### src/rtl/riscv_state_pkg.sv
// Shared types and helpers for the data-memory controller.
//   dmem_state_e  : controller FSM states
//   dmem_size_e   : access size encodings carried on size_i
//   is_misaligned : 1 when an access of the given size at the given byte
//                   offset would cross a word boundary
package riscv_state_pkg;

  typedef enum logic [1:0] {
    ST_IDLE  = 2'd0,
    ST_BEAT1 = 2'd1,
    ST_BEAT2 = 2'd2,
    ST_DONE  = 2'd3
  } dmem_state_e;

  typedef enum logic [1:0] {
    SZ_BYTE = 2'd0,
    SZ_HALF = 2'd1,
    SZ_WORD = 2'd2,
    SZ_ILL  = 2'd3
  } dmem_size_e;

  function automatic logic is_misaligned(input logic [1:0] size, input logic [1:0] off);
    logic mis;
    mis = 1'b0;
    case (dmem_size_e'(size))
      SZ_HALF: mis = (off == 2'd3);
      SZ_WORD: mis = (off != 2'd0);
      default: mis = 1'b0;
    endcase
    return mis;
  endfunction

endpackage

### src/rtl/riscv_dmem_lane.sv
// Byte-lane steering between the right-aligned core side and the
// lane-aligned bus side.
// Ports:
//   off_i    byte offset inside the word (adr[1:0])
//   size_i   access size (byte/half/word)
//   beat2_i  1 selects the lanes that spill into the following word
//   d_i      right-aligned store data
//   be_o     byte enables for the current beat
//   bus_d_o  lane-aligned store data for the current beat
//   q_lo_i   read data of the lower word (first beat)
//   q_hi_i   read data of the upper word (second beat, don't-care if none)
//   q_o      right-aligned, zero-extended load data
// Both words are treated as one 2*XLEN window so the same shift serves
// single-beat and split accesses.
module riscv_dmem_lane
  import riscv_state_pkg::*;
#(
  parameter int XLEN = 32
) (
  input  logic [1:0]        off_i,
  input  logic [1:0]        size_i,
  input  logic              beat2_i,
  input  logic [XLEN-1:0]   d_i,
  output logic [XLEN/8-1:0] be_o,
  output logic [XLEN-1:0]   bus_d_o,
  input  logic [XLEN-1:0]   q_lo_i,
  input  logic [XLEN-1:0]   q_hi_i,
  output logic [XLEN-1:0]   q_o
);

  localparam int BW = XLEN / 8;

  logic [BW-1:0]     size_be;
  logic [XLEN-1:0]   size_mask;
  logic [2*BW-1:0]   be_wide;
  logic [2*XLEN-1:0] d_wide;
  logic [2*XLEN-1:0] q_wide;

  always_comb begin
    size_be   = '0;
    size_mask = '0;
    case (dmem_size_e'(size_i))
      SZ_BYTE: begin
        size_be   = BW'(1);
        size_mask = XLEN'(8'hFF);
      end
      SZ_HALF: begin
        size_be   = BW'(3);
        size_mask = XLEN'(16'hFFFF);
      end
      SZ_WORD: begin
        size_be   = '1;
        size_mask = '1;
      end
      default: begin
        size_be   = '0;
        size_mask = '0;
      end
    endcase
  end

  assign be_wide = {{BW{1'b0}}, size_be} << off_i;
  assign d_wide  = {{XLEN{1'b0}}, d_i & size_mask} << {off_i, 3'b000};

  assign be_o    = beat2_i ? be_wide[2*BW-1:BW]     : be_wide[BW-1:0];
  assign bus_d_o = beat2_i ? d_wide[2*XLEN-1:XLEN]  : d_wide[XLEN-1:0];

  assign q_wide = {q_hi_i, q_lo_i} >> {off_i, 3'b000};
  assign q_o    = q_wide[XLEN-1:0] & size_mask;

endmodule

### src/rtl/riscv_dmem_ctrl.sv
// Data-memory controller for the memory stage: accepts one load/store,
// runs one (or two, when splitting) bus beats, and reports completion,
// bus error/timeout or misalignment with a one-cycle pulse.
// Ports:
//   clk_i, rst_i                      clock, synchronous active-high reset
//   req_i/we_i/size_i/adr_i/d_i       core request (right-aligned data)
//   flush_i                           kill the current instruction
//   stall_o/done_o/q_o                pipeline stall, completion, load data
//   misaligned_o/err_o                exception pulses (replace done_o)
//   bus_req_o/bus_we_o/bus_adr_o/
//   bus_be_o/bus_d_o                  bus beat (all zero while idle)
//   bus_ack_i/bus_err_i/bus_q_i       bus beat response
// Build option: RV_DMEM_MISALIGNED_SPLIT_EN splits word-crossing accesses
// into two beats; without it they raise misaligned_o with no bus traffic.
//
// state    | meaning
// ST_IDLE  | waiting for a request; accepts it combinationally
// ST_BEAT1 | first (or only) bus beat outstanding
// ST_BEAT2 | second beat of a split access (next word)
// ST_DONE  | one-cycle result pulse: done_o, err_o or misaligned_o
module riscv_dmem_ctrl
  import riscv_state_pkg::*;
#(
  parameter int XLEN    = 32,
  parameter int TIMEOUT = 255
) (
  input  logic              clk_i,
  input  logic              rst_i,
  input  logic              req_i,
  input  logic              we_i,
  input  logic [1:0]        size_i,
  input  logic [XLEN-1:0]   adr_i,
  input  logic [XLEN-1:0]   d_i,
  input  logic              flush_i,
  output logic              stall_o,
  output logic              done_o,
  output logic [XLEN-1:0]   q_o,
  output logic              misaligned_o,
  output logic              err_o,
  output logic              bus_req_o,
  output logic              bus_we_o,
  output logic [XLEN-1:0]   bus_adr_o,
  output logic [XLEN/8-1:0] bus_be_o,
  output logic [XLEN-1:0]   bus_d_o,
  input  logic              bus_ack_i,
  input  logic              bus_err_i,
  input  logic [XLEN-1:0]   bus_q_i
);

  localparam int BW = XLEN / 8;
  localparam int CW = $clog2(TIMEOUT + 1);
  // Down-counter reload: terminal count 0 is reached after TIMEOUT beat cycles.
  localparam logic [CW-1:0] CNT_LOAD = CW'(TIMEOUT - 1);

  dmem_state_e     state_q, state_d;
  logic [CW-1:0]   cnt_q, cnt_d;
  logic [XLEN-1:0] adr_q, adr_d;
  logic [XLEN-1:0] d_q, d_d;
  logic [XLEN-1:0] q_q, q_d;
  logic [XLEN-1:0] q1_q, q1_d;
  logic [1:0]      size_q, size_d;
  logic            we_q, we_d;
  logic            split_q, split_d;
  logic            flush_q, flush_d;
  logic            err_q, err_d;
  logic            mis_q, mis_d;

  logic            beat2;
  logic            bus_req;
  logic            flush_seen;
  logic            mis_req;
  logic [BW-1:0]   lane_be;
  logic [XLEN-1:0] lane_d;
  logic [XLEN-1:0] lane_q;
  logic [XLEN-1:0] q_lo;

  assign beat2   = (state_q == ST_BEAT2);
  assign mis_req = is_misaligned(size_i, adr_i[1:0]);
  // A split load keeps the first word until the second beat arrives.
  assign q_lo    = split_q ? q1_q : bus_q_i;

  riscv_dmem_lane #(.XLEN(XLEN)) u_lane (
    .off_i   (adr_q[1:0]),
    .size_i  (size_q),
    .beat2_i (beat2),
    .d_i     (d_q),
    .be_o    (lane_be),
    .bus_d_o (lane_d),
    .q_lo_i  (q_lo),
    .q_hi_i  (bus_q_i),
    .q_o     (lane_q)
  );

  always_ff @(posedge clk_i) begin
    if (rst_i) begin
      state_q <= ST_IDLE;
      cnt_q   <= '0;
      adr_q   <= '0;
      d_q     <= '0;
      q_q     <= '0;
      q1_q    <= '0;
      size_q  <= '0;
      we_q    <= 1'b0;
      split_q <= 1'b0;
      flush_q <= 1'b0;
      err_q   <= 1'b0;
      mis_q   <= 1'b0;
    end else begin
      state_q <= state_d;
      cnt_q   <= cnt_d;
      adr_q   <= adr_d;
      d_q     <= d_d;
      q_q     <= q_d;
      q1_q    <= q1_d;
      size_q  <= size_d;
      we_q    <= we_d;
      split_q <= split_d;
      flush_q <= flush_d;
      err_q   <= err_d;
      mis_q   <= mis_d;
    end
  end

  always_comb begin
    state_d      = state_q;
    cnt_d        = cnt_q;
    adr_d        = adr_q;
    d_d          = d_q;
    q_d          = q_q;
    q1_d         = q1_q;
    size_d       = size_q;
    we_d         = we_q;
    split_d      = split_q;
    flush_d      = flush_q;
    err_d        = err_q;
    mis_d        = mis_q;
    flush_seen   = 1'b0;
    stall_o      = 1'b0;
    done_o       = 1'b0;
    err_o        = 1'b0;
    misaligned_o = 1'b0;
    bus_req      = 1'b0;

    case (state_q)
      ST_IDLE: begin
        if (req_i && !flush_i) begin
          stall_o = 1'b1;
          adr_d   = adr_i;
          d_d     = d_i;
          size_d  = size_i;
          we_d    = we_i;
          split_d = 1'b0;
          flush_d = 1'b0;
          err_d   = 1'b0;
          mis_d   = 1'b0;
          cnt_d   = CNT_LOAD;
          if (size_i == SZ_ILL) begin
            err_d   = 1'b1;
            state_d = ST_DONE;
          end else if (mis_req) begin
`ifdef RV_DMEM_MISALIGNED_SPLIT_EN
            split_d = 1'b1;
            state_d = ST_BEAT1;
`else
            mis_d   = 1'b1;
            state_d = ST_DONE;
`endif
          end else begin
            state_d = ST_BEAT1;
          end
        end
      end

      ST_BEAT1, ST_BEAT2: begin
        stall_o    = 1'b1;
        bus_req    = 1'b1;
        // A flush never cuts a beat short; it only suppresses what follows.
        flush_seen = flush_q | flush_i;
        flush_d    = flush_seen;
        if (bus_err_i || (!bus_ack_i && cnt_q == '0)) begin
          err_d   = !flush_seen;
          state_d = flush_seen ? ST_IDLE : ST_DONE;
        end else if (bus_ack_i) begin
          if (flush_seen) begin
            state_d = ST_IDLE;
          end else if (state_q == ST_BEAT1 && split_q) begin
            q1_d    = bus_q_i;
            cnt_d   = CNT_LOAD;
            state_d = ST_BEAT2;
          end else begin
            if (!we_q) q_d = lane_q;
            state_d = ST_DONE;
          end
        end else begin
          cnt_d = cnt_q - 1'b1;
        end
      end

      ST_DONE: begin
        done_o       = !err_q && !mis_q;
        err_o        = err_q;
        misaligned_o = mis_q;
        state_d      = ST_IDLE;
      end

      default: state_d = ST_IDLE;
    endcase

    // Reset quiets every handshake output in the same cycle, mid-beat included.
    if (rst_i) begin
      stall_o      = 1'b0;
      done_o       = 1'b0;
      err_o        = 1'b0;
      misaligned_o = 1'b0;
      bus_req      = 1'b0;
    end
  end

  assign q_o       = q_q;
  assign bus_req_o = bus_req;
  assign bus_we_o  = bus_req & we_q;
  assign bus_adr_o = bus_req ? ({adr_q[XLEN-1:2], 2'b00} + (beat2 ? XLEN'(4) : XLEN'(0))) : '0;
  assign bus_be_o  = bus_req ? lane_be : '0;
  assign bus_d_o   = bus_req ? lane_d : '0;

endmodule

### config.mk
export PLATFORM = asap7
export DESIGN_NAME = riscv_dmem_ctrl
export DESIGN_NICKNAME = d
export VERILOG_FILES = /design/src/rtl/riscv_state_pkg.sv /design/src/rtl/riscv_dmem_lane.sv /design/src/rtl/riscv_dmem_ctrl.sv
export SDC_FILE = /design/constraint.sdc
export NUM_CORES = 1
export LEC_CHECK = 0
export BUFFER_PORTS_ARGS = -buffer_cell BUFx2_ASAP7_75t_R
export CAP_MARGIN = 20
export CORE_AREA = 2.5 2.5 21.8 22
export CORNER = BC
export DETAILED_ROUTE_END_ITERATION = 7
export DIE_AREA = 0 0 24.3 24.5
export PLACE_DENSITY_LB_ADDON = 0.3
export SLEW_MARGIN = 20
export SYNTH_ARGS = -nofsm -noshare
export SYNTH_HDL_FRONTEND = slang
export SYNTH_SLANG_ARGS = --single-unit
### constraint.sdc
# times in ps, capacitances in fF
create_clock -name clk_i -period 280 [get_ports clk_i]
set_input_delay 56 -clock clk_i [delete_from_list [all_inputs] [get_ports clk_i]]
set_output_delay 56 -clock clk_i [all_outputs]
set_load 0.5 [all_outputs]
After elaboration in Yosys (flattened, before gate mapping)
Cells that the tools add are included.

Bits in writable memories: 0. Flip-flop bits (word level): 112. Memories: 0. Bits in read-only memories: 0. Input port bits: 105. Output and inout bits: 106. Word-level logic and storage cells: 97. Bits in latches: 0.

Reduce and logical (&&, ||, !) cells: 21. Bitwise gates (word level): 7. $lt $le $gt $ge: 0. Mux-type cells: 39. Multipliers: 0. Shift operators: 3. Eq/ne operators: 15. Add/subtract/negate cells: 2. Div/mod/pow operators: 0.

Operator list (count): two-way mux 32 bit (3); case mux 32 bit (3 select lines) (1); AND 32 bit (2); << shifter 32 x 5 -> 64 bit (1); >> shifter 64 x 5 -> 32 bit (1); adder 32 x 3 -> 32 bit (1); two-way mux 8 bit (3); two-way mux 1 bit (16); case mux 8 bit (2 select lines) (1); == test 2 bit (second input constant) (6); two-way mux 2 bit (6); case mux 4 bit (3 select lines) (1); AND reduction 5 bit (2); logical NOT 8 bit (1); two-way mux 4 bit (2); inequality test 2 bit (second input constant) (4); case mux 1 bit (2 select lines) (4); << shifter 4 x 2 -> 8 bit (1); subtractor 8 x 1 -> 8 bit (second input constant) (1); == test 2 x 1 -> 1 bit (second input constant) (3); inequality test 3 bit (second input constant) (2); case mux 2 bit (3 select lines) (1); AND reduction 2 bit (3); logical NOT 1 bit (5); 10 further kinds (16).

Depth between registers and ports, before layout
Gate-level depths: netlist of the first run.

Depth in word-level cells: 6. Gate-level depth with buffers: 7. Depth with buffers taken out: 5.

Modules after synthesis
From an unflattened synthesis of the first run, not the netlist that was laid out.

Cell total of the unflattened synthesis: 1005. Area, all modules: 116.873 um^2.

Modules (own cells, without submodules): riscv_dmem_ctrl (cells an instance 681, area each 85.045 um^2, sequential area each 32.659 um^2, instances 1); riscv_dmem_lane (cells an instance 324, area each 31.828 um^2, sequential area each 0.000 um^2, instances 1).

Worst setup path after synthesis of the first run
OpenSTA, ideal clock, no wires.

Path type: register to output. Start: reg state_q[0]. End: out bus_adr_o[17]. Arrival time: 207.1 ps. Path slack: 16.9 ps. Buffers on the path: 1. Cell stages (with the launch flop): 7. Required time: 224.0 ps. Cells stage by stage: DFFHQNx1 -> INVx1 -> OR5x1 -> BUFx2 -> OR5x1 -> XOR2x2 -> AND2x2.

Cells in the longest elaborated chain, start to end: 5. Elaborated cells on any way between the ends: 8. Classes of those cells: 1 x add/sub; 2 x eq/ne; 4 x mux; 1 x reduce/logical.

Ends and longest elaborated chain: start: declaration (line riscv_dmem_ctrl.sv:55) `dmem_state_e state_q, state_d;`; start signal: assignment (line riscv_dmem_ctrl.sv:109) `state_q <= state_d;`; branches (longest 4 deep; another with adder 32 x 3 -> 32 bit); two-way mux 32 bit (*) (line riscv_dmem_ctrl.sv:222) `assign bus_adr_o = bus_req ? ({adr_q[XLEN-1:2], 2'b00} + (beat2 ? XLEN'(4) : XLEN'(0))) : '0;`; end: declaration (line riscv_dmem_ctrl.sv:42) `output logic [XLEN-1:0] bus_adr_o,`.

Mark *: on every way between the ends.

Worst setup path after layout of the first run
Start: reg state_q[0]. End: out bus_adr_o[28].

The elaborated chain is that of the path after synthesis.

==> flow_metrics.tcl, run 1 <==
set metrics [dict create \
    p_switching_mw 0.603 \
    reg2reg_from "state_q[0]$_SDFFE_PP0P_" \
    synth.avg_cell_area_um2 0.121 \
    max_freq_mhz 3100 \
    pin_count 211 \
    async_flop_share_pct 0 \
    pre_cts_ws_ps 12.4 \
    routed-via-count 9673 \
    syn-instance-count 904 \
    relSlewSlack_pct 58.8 \
    grt_max_degree 86 \
    n_antenna_cell 0 \
    drc 0 \
    fin_util_pct 35.7 \
    critPathKind "reg2out" \
    fin_nets 1205 \
    tightest_slew_ps 132 \
    slew_viol_final 0 \
    rsz0062_at_grt "yes" \
    grt_use_total_pct 7.12 \
    worstSetupStartpoint "state_q[0]$_SDFFE_PP0P_" \
    grt_pass1_vias 8561 \
    timing.rr.end "q_o[17]$_SDFFE_PP0P_" \
    post-dp-hpwl_um 2770 \
    ys_seq_area_share_pct 29.8 \
    portBuffers 208 \
    wl_um 3620 \
    hold_viol 0 \
    end_kind "primary output" \
    post-route-period-util_pct 115 \
    final_layout_size_suffix_gt1_share_pct 49.6 \
    setup_viol 67 \
    hold_start "adr_i[19]" \
    wl_per_cell_um 2.90 \
    drt_iter0_markers 226 \
    internal_power_mw 1.08 \
    clkPwrFrac_pct 19.9 \
    avgViaCountPerCell 7.76 \
    die_h_um 24.5 \
    cts_tree "built" \
    p_leak_nw 87.3 \
    synth_top_flop_cell "DFFHQNx1" \
    worstSkewPairLatency_ps 55 \
    dr.pass1.iters 5 \
    grt_pass1_wl_um 5180 \
    cts_root_buffer "BUFx4" \
    final_cell_area_um2 132 \
    period_minus_slack_ps 323 \
    die_area_um2 595 \
    syn_area_um2 110 \
    power.share.switching_pct 35.7 \
    synth_warnings 1 \
    antenna_left 0 \
    clk_pin_slew_ps 29 \
    cts_buffers 9 \
    place_area_um2 127 \
    fin_tns_setup_ps -1663 \
    p_total_mw 1.69 \
    cts_hold_buf 0 \
    grt-ovfl-total 0 \
    seqPwrFrac_pct 44.6 \
    start_kind "flip-flop" \
    syn2layout_area_growth_pct 20.2 \
    crit_fanout 6 \
    r2r_setup_slack_ps 12 \
    hp-class "in2reg" \
    violations "setup timing" \
    htree_levels 3 \
    min_path_cells 2 \
    cap_violations 0 \
    gp_congestion 0.544 \
    core-area_um2 369 \
    layout_setup_ws_ps -42.6 \
    ys_ff_latch 112 \
    p_per_area_mw_per_mm2 12800 \
    yosysUniqueCellTypes 35 \
    cp.required_ps 224 \
    row_count 71 \
    vdd_drop_max_uv 4460 \
    initial_core_util_pct 29.7 \
    combPwrFrac_pct 35.5 \
    clock-sinks 112 \
    holdPathEnd "adr_q[19]$_SDFFE_PP0P_" \
    status "complete, but fails checks" \
    fin_worst_skew_ps 5.36 \
    cts_buffer_depth 2 \
    crit_arrival_ps 267 \
    die_w_um 24.3 \
    worst_r2r_path_depth 7 \
]
## per-layer routing
metal	vias to the layer above	wire [um]	GRT usage (%)
M7	-	0	0
M6	0	0	0
M5	0	232	3.02
M4	136	488	4.02
M3	649	1570	13.0
M2	5204	1320	15.0
M1	3684	-	-
## cells in the final DEF (no fill, tap or decap), types with 3 or more instances in the layout
master,count
AOI21x1,12
AO31x2,5
INVx5,3
XNOR2x2,5
BUFx4f,4
BUFx2,184
NAND2x1,73
OR4x2,3
OAI22x1,24
AO221x1,26
BUFx6f,12
AO21x2,4
AO32x1,26
AO21x1,66
OA211x2,112
OA21x2,10
AND2x2,60
OR5x1,9
OAI21x1,11
BUFx4,9
OR4x1,18
AO22x1,8
DFFHQNx1,111
INVx1,70
AND4x1,10
XOR2x2,5
INVx2,6
NOR2x1,18
AND3x1,35
OR2x2,38
AOI211x1,12
OR3x1,20
BUFx3,73
## layout make-up
cell class,instances,area [um2]
fill,1860,237
multi-input combinational,626,67.3
sequential,112,32.7
timing repair buffer,272,21.9
tap,142,4.14
inverter,77,3.48
clock buffer,10,1.04
clock inverter,6,1.02
tie,2,0.0875
## registers in the layout, indices dropped and copies added, names as in the netlist
name / flops
size_q: 2
d_q: 32
mis_q: 1
err_q: 1
state_q: 2
cnt_q: 8
flush_q: 1
we_q: 1
adr_q: 32
q_o: 32
## worst max-delay path by stage
stage	endpoint	slack (ps)	depth (start not counted)
6_report	bus_adr_o[28]	-43	7
5_1_grt	bus_adr_o[28]	-52	7
4_1_cts	bus_adr_o[30]	-48	7
3_5_place_dp	bus_adr_o[27]	12	6
3_3_place_gp	bus_adr_o[27]	15	6
2_1_floorplan	bus_adr_o[17]	17	6
## power groups by stage
stage	clock, mW	combinational, mW	sequential (mW)
finish	0.335	0.599	0.752
global route	0.359	0.628	0.757
CTS	0.344	0.596	0.752
detailed placement	0	0.575	0.776
global placement	0	0.573	0.777
floorplan	0	0.466	0.766
## Yosys cell counts, drive strengths merged, types with 22 or more instances
library cell	number	area share [%]
DFFHQN	112	30
OA211	112	12
BUF	89	6.2
INV	77	3.1
NAND2	73	5.8
AO21	70	5.6
AND2	62	5.0
OR2	38	3.0
AND3	37	3.0
AO221	26	3.5
AO32	26	2.8
OAI22	24	3.2
OR3	22	1.8
## stage by stage
stage	cells	hold slack [ps]
global route	1247	12.5
detailed placement	1213	40.2
finish	1247	17.9
global placement	1213	40.0
floorplan	905	38.3
CTS	1246	14.8
## logic make-up (layout without fill, tap and decap cells)
kind of cell | count (synthesis) | after routing | synth area share [%]
AOI/OAI and AO/OA | 319 | 319 | 34.8
xor gates and xnor gates | 11 | 11 | 1.62
buffers and inverters | 166 | 365 | 9.25
DFF | 112 | 112 | 29.8
other | 1 | 2 | 0.0399
and+or+nand+nor | 295 | 296 | 24.4
## worst max-delay path, stage by stage (launching register included)
cell and delay (ps):
DFFHQNx1 45, INVx2 11, OR5x1 46, OR4x1 36, BUFx3 20, OR4x1 26
AND3x1 13, BUFx3 13
## repair_timing
item | 4_1_cts | 5_1_grt
endpoints found under the hold margin | 0 | 0
pin swaps | 32 | 12
setup buffers | 14 | 1
endpoints found under the setup margin | 66 | 67
cloned | 3 | 0
gates resized for setup | 49 | 7
Power figures use the tool's default switching activity.
==> inputs of run 2 (changes only) <==
- TNS_END_PERCENT: default -> 1
==> run 2 against run 1 <==
The flow still finishes with violations (setup timing). Critical path depth is the same. Design area fell by 1.5%. Clock skew down 0.082 ps. Via count fell by 1.2%. First-iteration DRC count grew 22%. Core utilization decreased by 0.54 points. Register-to-register slack is essentially flat. Count of clock-buffer cells in the layout unchanged. Maximum frequency increased by 0.47%. Non-clock buffer count decreased by 13. Final cell count down 1.1%. Combinational power decreased by 3%.
==> flow_metrics.tcl, run 2 (synthesis gave the netlist of run 1 again) <==
set metrics [dict create \
    status "complete, but fails checks" \
    violations "setup timing" \
    cts_buffers 9 \
    drt-m2-wl_um 1330 \
    end_kind "primary output" \
    fin_tns_setup_ps -1922 \
    die_area_um2 595 \
    max_freq_mhz 3110 \
    r2r_setup_slack_ps 12 \
    clk_pin_slew_ps 28 \
    die_w_um 24.3 \
    row_count 71 \
    die_h_um 24.5 \
    wl_um 3560 \
    final_common_cell "BUFx2" \
    hold_viol 0 \
    critPathKind "reg2out" \
    avgViaCountPerCell 7.75 \
    routed-via-count 9561 \
    fin_util_pct 35.2 \
    grt_pass1_wl_um 5110 \
    cap_violations 0 \
    grt_use_total_pct 7.01 \
    timing.rr.end "q_o[17]$_SDFFE_PP0P_" \
    cp.required_ps 224 \
    period_minus_slack_ps 321 \
    dr_wl_m4_um 460 \
    reg2reg_from "state_q[0]$_SDFFE_PP0P_" \
    setup_viol 67 \
    post-dp-hpwl_um 2770 \
    worstSkewPairLatency_ps 55 \
    fin_worst_skew_ps 5.27 \
    initial_core_util_pct 29.7 \
    worstSetupStartpoint "adr_q[7]$_SDFFE_PP0P_" \
    grt-ovfl-total 0 \
    worst_r2r_path_depth 7 \
    crit_fanout 5 \
    post-route-period-util_pct 115 \
    core-area_um2 369 \
    slew_viol_final 0 \
    pre_cts_ws_ps 12.4 \
    syn2layout_area_growth_pct 18.3 \
    hp-class "in2reg" \
    portBuffers 208 \
    grt_pass1_vias 8464 \
    fin_nets 1191 \
    cts_root_buffer "BUFx4" \
    drt_iter0_markers 275 \
    route.m3.wl_um 1540 \
    grt_max_degree 86 \
    layout_setup_ws_ps -41.1 \
    crit_arrival_ps 265 \
    vdd_drop_max_uv 4450 \
    final_layout_size_suffix_gt1_share_pct 48.4 \
    p_leak_nw 84.4 \
    p_per_area_mw_per_mm2 12900 \
    htree_levels 3 \
    cts_buffer_depth 2 \
    n_antenna_cell 0 \
    cts_tree "built" \
    dr.pass1.iters 4 \
    wl_per_cell_um 2.89 \
    holdWs_ps 18.2 \
    start_kind "flip-flop" \
    relSlewSlack_pct 59.3 \
    pin_count 211 \
    hold_start "adr_i[19]" \
    antenna_left 0 \
    clock-sinks 112 \
    drc 0 \
    final_cell_mix "199 x BUFx2, 112 x OA211x2, 111 x DFFHQNx1, 73 x NAND2x1, 71 x INVx1" \
    tightest_slew_ps 130 \
    gp_congestion 0.544 \
    rsz0062_at_grt "yes" \
    endpoint "bus_adr_o[28]" \
]
==> run 2: cell types whose count changed in the layout (fill, tap and decap cells not counted), moves of 2 or more <==
cell    before  now
AND2x4       2    0
BUFx4f       4    2
BUFx2      184  199
BUFx3       73   51
AND2x2      60   62
INVx2        6    4
AO21x2       4    0
AO21x1      66   70
BUFx6f      12    8
==> run 2: final cells by class <==
| type | count | area (um2) |
|---|---|---|
| fill | 1846 | 239 |
| tie | 2 | 0.0875 |
| multi-input combinational | 625 | 67.0 |
| clock inverter | 6 | 1.02 |
| tap | 142 | 4.14 |
| timing repair buffer | 259 | 20.3 |
| clock buffer | 10 | 1.04 |
| inverter | 77 | 3.48 |
| sequential | 112 | 32.7 |
==> run 2: metal layers <==
metal  track usage (%)  vias up  share of wire (%)
M1                   -     3653                  -
M7                   0        -                  0
M3                12.8      640                 43
M2                14.8     5129                 37
M5                3.02        0                6.5
M6                   0        0                  0
M4                3.95      139                 13
==> run 2: what timing repair did <==
action | 4_1_cts | 5_1_grt
gates resized for setup | 19 | 5
pin swaps | 14 | 11
cloned | 1 | 0
endpoints found under the setup margin | 66 | 67
hold buffers | 0 | 0
hold endpoints to repair | 0 | 0
setup buffers | 2 | 1
==> run 2: worst min path at each step <==
stage | endpoint | depth (start not counted)
after global placement | cnt_q[5]$_SDFFE_PP0P_ | 1
after detailed placement | cnt_q[5]$_SDFFE_PP0P_ | 1
final | adr_q[19]$_SDFFE_PP0P_ | 2
after floorplan | cnt_q[5]$_SDFFE_PP0P_ | 1
after global routing | adr_q[18]$_SDFFE_PP0P_ | 2
after CTS | adr_q[15]$_SDFFE_PP0P_ | 2
==> run 2: metrics by stage <==
stage / std cells / power [mW] / cell area, um2
floorplan: 905 / 1.23 / 110
global placement: 1213 / 1.35 / 127
detailed placement: 1213 / 1.35 / 127
CTS: 1232 / 1.68 / 129
global route: 1233 / 1.73 / 130
finish: 1233 / 1.67 / 130
==> run 2: where the power goes <==
group	switching (mW)	internal (mW)	leakage (nW)
clock network	0.230	0.105	1.25
logic	0.302	0.280	64.8
registers	0.0652	0.688	18.3
total	0.597	1.07	84.4
==> run 2: critical path: stages, from the launching register on <==
cell and delay, ps:
DFFHQNx1 42, OR5x1 42, OR3x1 23, OR4x1 32
BUFx3 20, OR4x1 26, AND3x1 13, BUFx3 13
==> inputs of run 3 (changes only) <==
- CAP_MARGIN: 20 -> default
- CORE_AREA: 2.5 2.5 21.8 22 -> 2.5 2.5 19.2 19.4
- DIE_AREA: 0 0 24.3 24.5 -> 0 0 21.7 21.9
==> run 3 against run 2 <==
The run still ends with setup timing unresolved. Critical path depth stayed put. Core utilization is 13 points higher. Wire length is 6.3% lower. Setup slack better by 0.41 ps. Non-clock buffer count is 2 lower. Clock skew is 1.5 ps lower. Maximum frequency is 0.13% higher. Sequential share of layout area is 0.17 points lower. Clock power is 10% higher. Critical path type unchanged. Highest routed layer unchanged.
==> flow_metrics.tcl, run 3 (synthesis gave the netlist of run 1 again) <==
set metrics [dict create \
    grt_max_degree 125 \
    rsz0062_at_grt "yes" \
    r2r_setup_slack_ps 29 \
    tightest_slew_ps 125 \
    post-route-period-util_pct 115 \
    die_area_um2 475 \
    route.m3.wl_um 1470 \
    die_w_um 21.7 \
    holdWs_ps 18.8 \
    hp-class "in2reg" \
    grt_pass1_wl_um 4900 \
    syn2layout_area_growth_pct 19.4 \
    final_cells 1211 \
    cts_root_buffer "BUFx4" \
    initial_core_util_pct 40.0 \
    final_cell_mix "177 x BUFx2, 112 x OA211x2, 106 x DFFHQNx1, 71 x NAND2x1, 71 x INVx1" \
    grt_pass1_vias 8515 \
    crit_chain "OR5x1 > OR3x1 > OR4x2 > BUFx6f > OR3x1 > AND3x1 > BUFx3" \
    cp.required_ps 224 \
    max_freq_mhz 3120 \
    internal_power_mw 1.09 \
    cts_buffers 9 \
    critical_path.slowest_cell "DFFHQNx1" \
    reg2reg_from "state_q[1]$_SDFFE_PP0P_" \
    relSlewSlack_pct 61.1 \
    routed-via-count 9379 \
    post-dp-hpwl_um 2570 \
    cts_tree "built" \
    pin_count 211 \
    wl_um 3340 \
    place_inst 1193 \
    timing.rr.end "q_o[22]$_SDFFE_PP0P_" \
    critPathKind "reg2out" \
    clock-sinks 112 \
    slew_viol_final 0 \
    min_path_cells 2 \
    portBuffers 208 \
    grt-ovfl-total 0 \
    hold_start "adr_i[25]" \
    setup_viol 64 \
    status "complete, but fails checks" \
    final_cell_area_um2 131 \
    dr.pass1.iters 4 \
    power.share.switching_pct 36.6 \
    top_layer_used "M5" \
    drt_iter0_markers 255 \
    cp_common_cell "OR3x1" \
    cts_hold_buf 0 \
    combPwrFrac_pct 34.5 \
    pre_cts_ws_ps 10.6 \
    cap_violations 0 \
    hold_viol 0 \
    p_per_area_mw_per_mm2 13100 \
    drc 0 \
    seqPwrFrac_pct 44.0 \
    violations "setup timing" \
    holdPathEnd "adr_q[25]$_SDFFE_PP0P_" \
    place_area_um2 126 \
    p_switching_mw 0.628 \
    gp_congestion 0.540 \
    core-area_um2 274 \
    wl_per_cell_um 2.76 \
    crit_fanout 7 \
    htree_levels 3 \
    clk_pin_slew_ps 30 \
    worstSkewPairLatency_ps 53 \
    die_h_um 21.9 \
    clkPwrFrac_pct 21.5 \
    worst_r2r_path_depth 7 \
    fin_tns_setup_ps -1109 \
    end_kind "primary output" \
    period_minus_slack_ps 321 \
    p_leak_nw 87.0 \
    cts_buffer_depth 2 \
    cpPeakStageDelay_ps 42 \
    fin_nets 1189 \
    vdd_drop_max_uv 4280 \
    avgViaCountPerCell 7.74 \
    fin_worst_skew_ps 3.80 \
    final_layout_size_suffix_gt1_share_pct 50.0 \
    antenna_left 0 \
    final_common_cell "BUFx2" \
    n_antenna_cell 0 \
    dr_wl_m4_um 436 \
    grt_use_total_pct 8.08 \
    crit_arrival_ps 265 \
    layout_setup_ws_ps -40.7 \
    row_count 61 \
    drt-m2-wl_um 1190 \
    start_kind "flip-flop" \
]
run 3: how the worst max path moves through the flow:
| stage | from | to | slack (ps) |
|---|---|---|---|
| after floorplan | state_q[0]$_SDFFE_PP0P_ | bus_adr_o[17] | 17 |
| after global placement | adr_q[11]$_SDFFE_PP0P_ | bus_adr_o[30] | 13 |
| after detailed placement | adr_q[11]$_SDFFE_PP0P_ | bus_adr_o[30] | 11 |
| after CTS | adr_q[5]$_SDFFE_PP0P_ | bus_adr_o[20] | -41 |
| after global routing | adr_q[11]$_SDFFE_PP0P_ | bus_adr_o[22] | -46 |
| final | adr_q[11]$_SDFFE_PP0P_ | bus_adr_o[22] | -41 |
run 3: per-stage QoR:
| step | total power [mW] | util (%) |
|---|---|---|
| after floorplan | 1.23 | - |
| after CTS | 1.72 | 47.6 |
| final | 1.72 | 47.7 |
| after global routing | 1.77 | 47.7 |
| after detailed placement | 1.35 | 46.0 |
| after global placement | 1.35 | 46.0 |
run 3: metal layers:
metal / up-vias / GRT usage, %
M5: 0 / 3.95
M3: 565 / 14.9
M4: 136 / 4.89
M6: 0 / 0
M1: 3649 / -
M7: - / 0
M2: 5029 / 16.2
run 3: area by class of cell:
| type | instances | area, um2 |
|---|---|---|
| clock buffer | 9 | 0.919 |
| clock inverter | 7 | 1.57 |
| fill | 1515 | 143 |
| inverter | 77 | 3.50 |
| multi-input combinational | 625 | 67.5 |
| sequential | 112 | 32.7 |
| tap | 122 | 3.56 |
| tie | 2 | 0.0875 |
| timing repair buffer | 257 | 20.9 |
run 3: repair_timing:
item | in CTS | in global routing
setup buffers | 2 | 0
pin swaps | 29 | 20
endpoints found under the hold margin | 0 | 0
setup endpoints to repair | 66 | 67
gates resized for setup | 55 | 28
cloned | 0 | 0
run 3: power by group through the flow:
stage	registers (mW)	logic [mW]	clock network, mW
after floorplan	0.766	0.466	0
after global placement	0.776	0.570	0
after detailed placement	0.776	0.573	0
after CTS	0.754	0.587	0.373
after global routing	0.760	0.619	0.391
final	0.756	0.592	0.369
run 3: worst max-delay path: cells and delay by family, from the launching register on:
| kind | cells | cell delay (ps) |
|---|---|---|
| DFF | 1 | 42 |
| buffers and inverters | 2 | 30 |
| and+or+nand+nor | 5 | 136 |
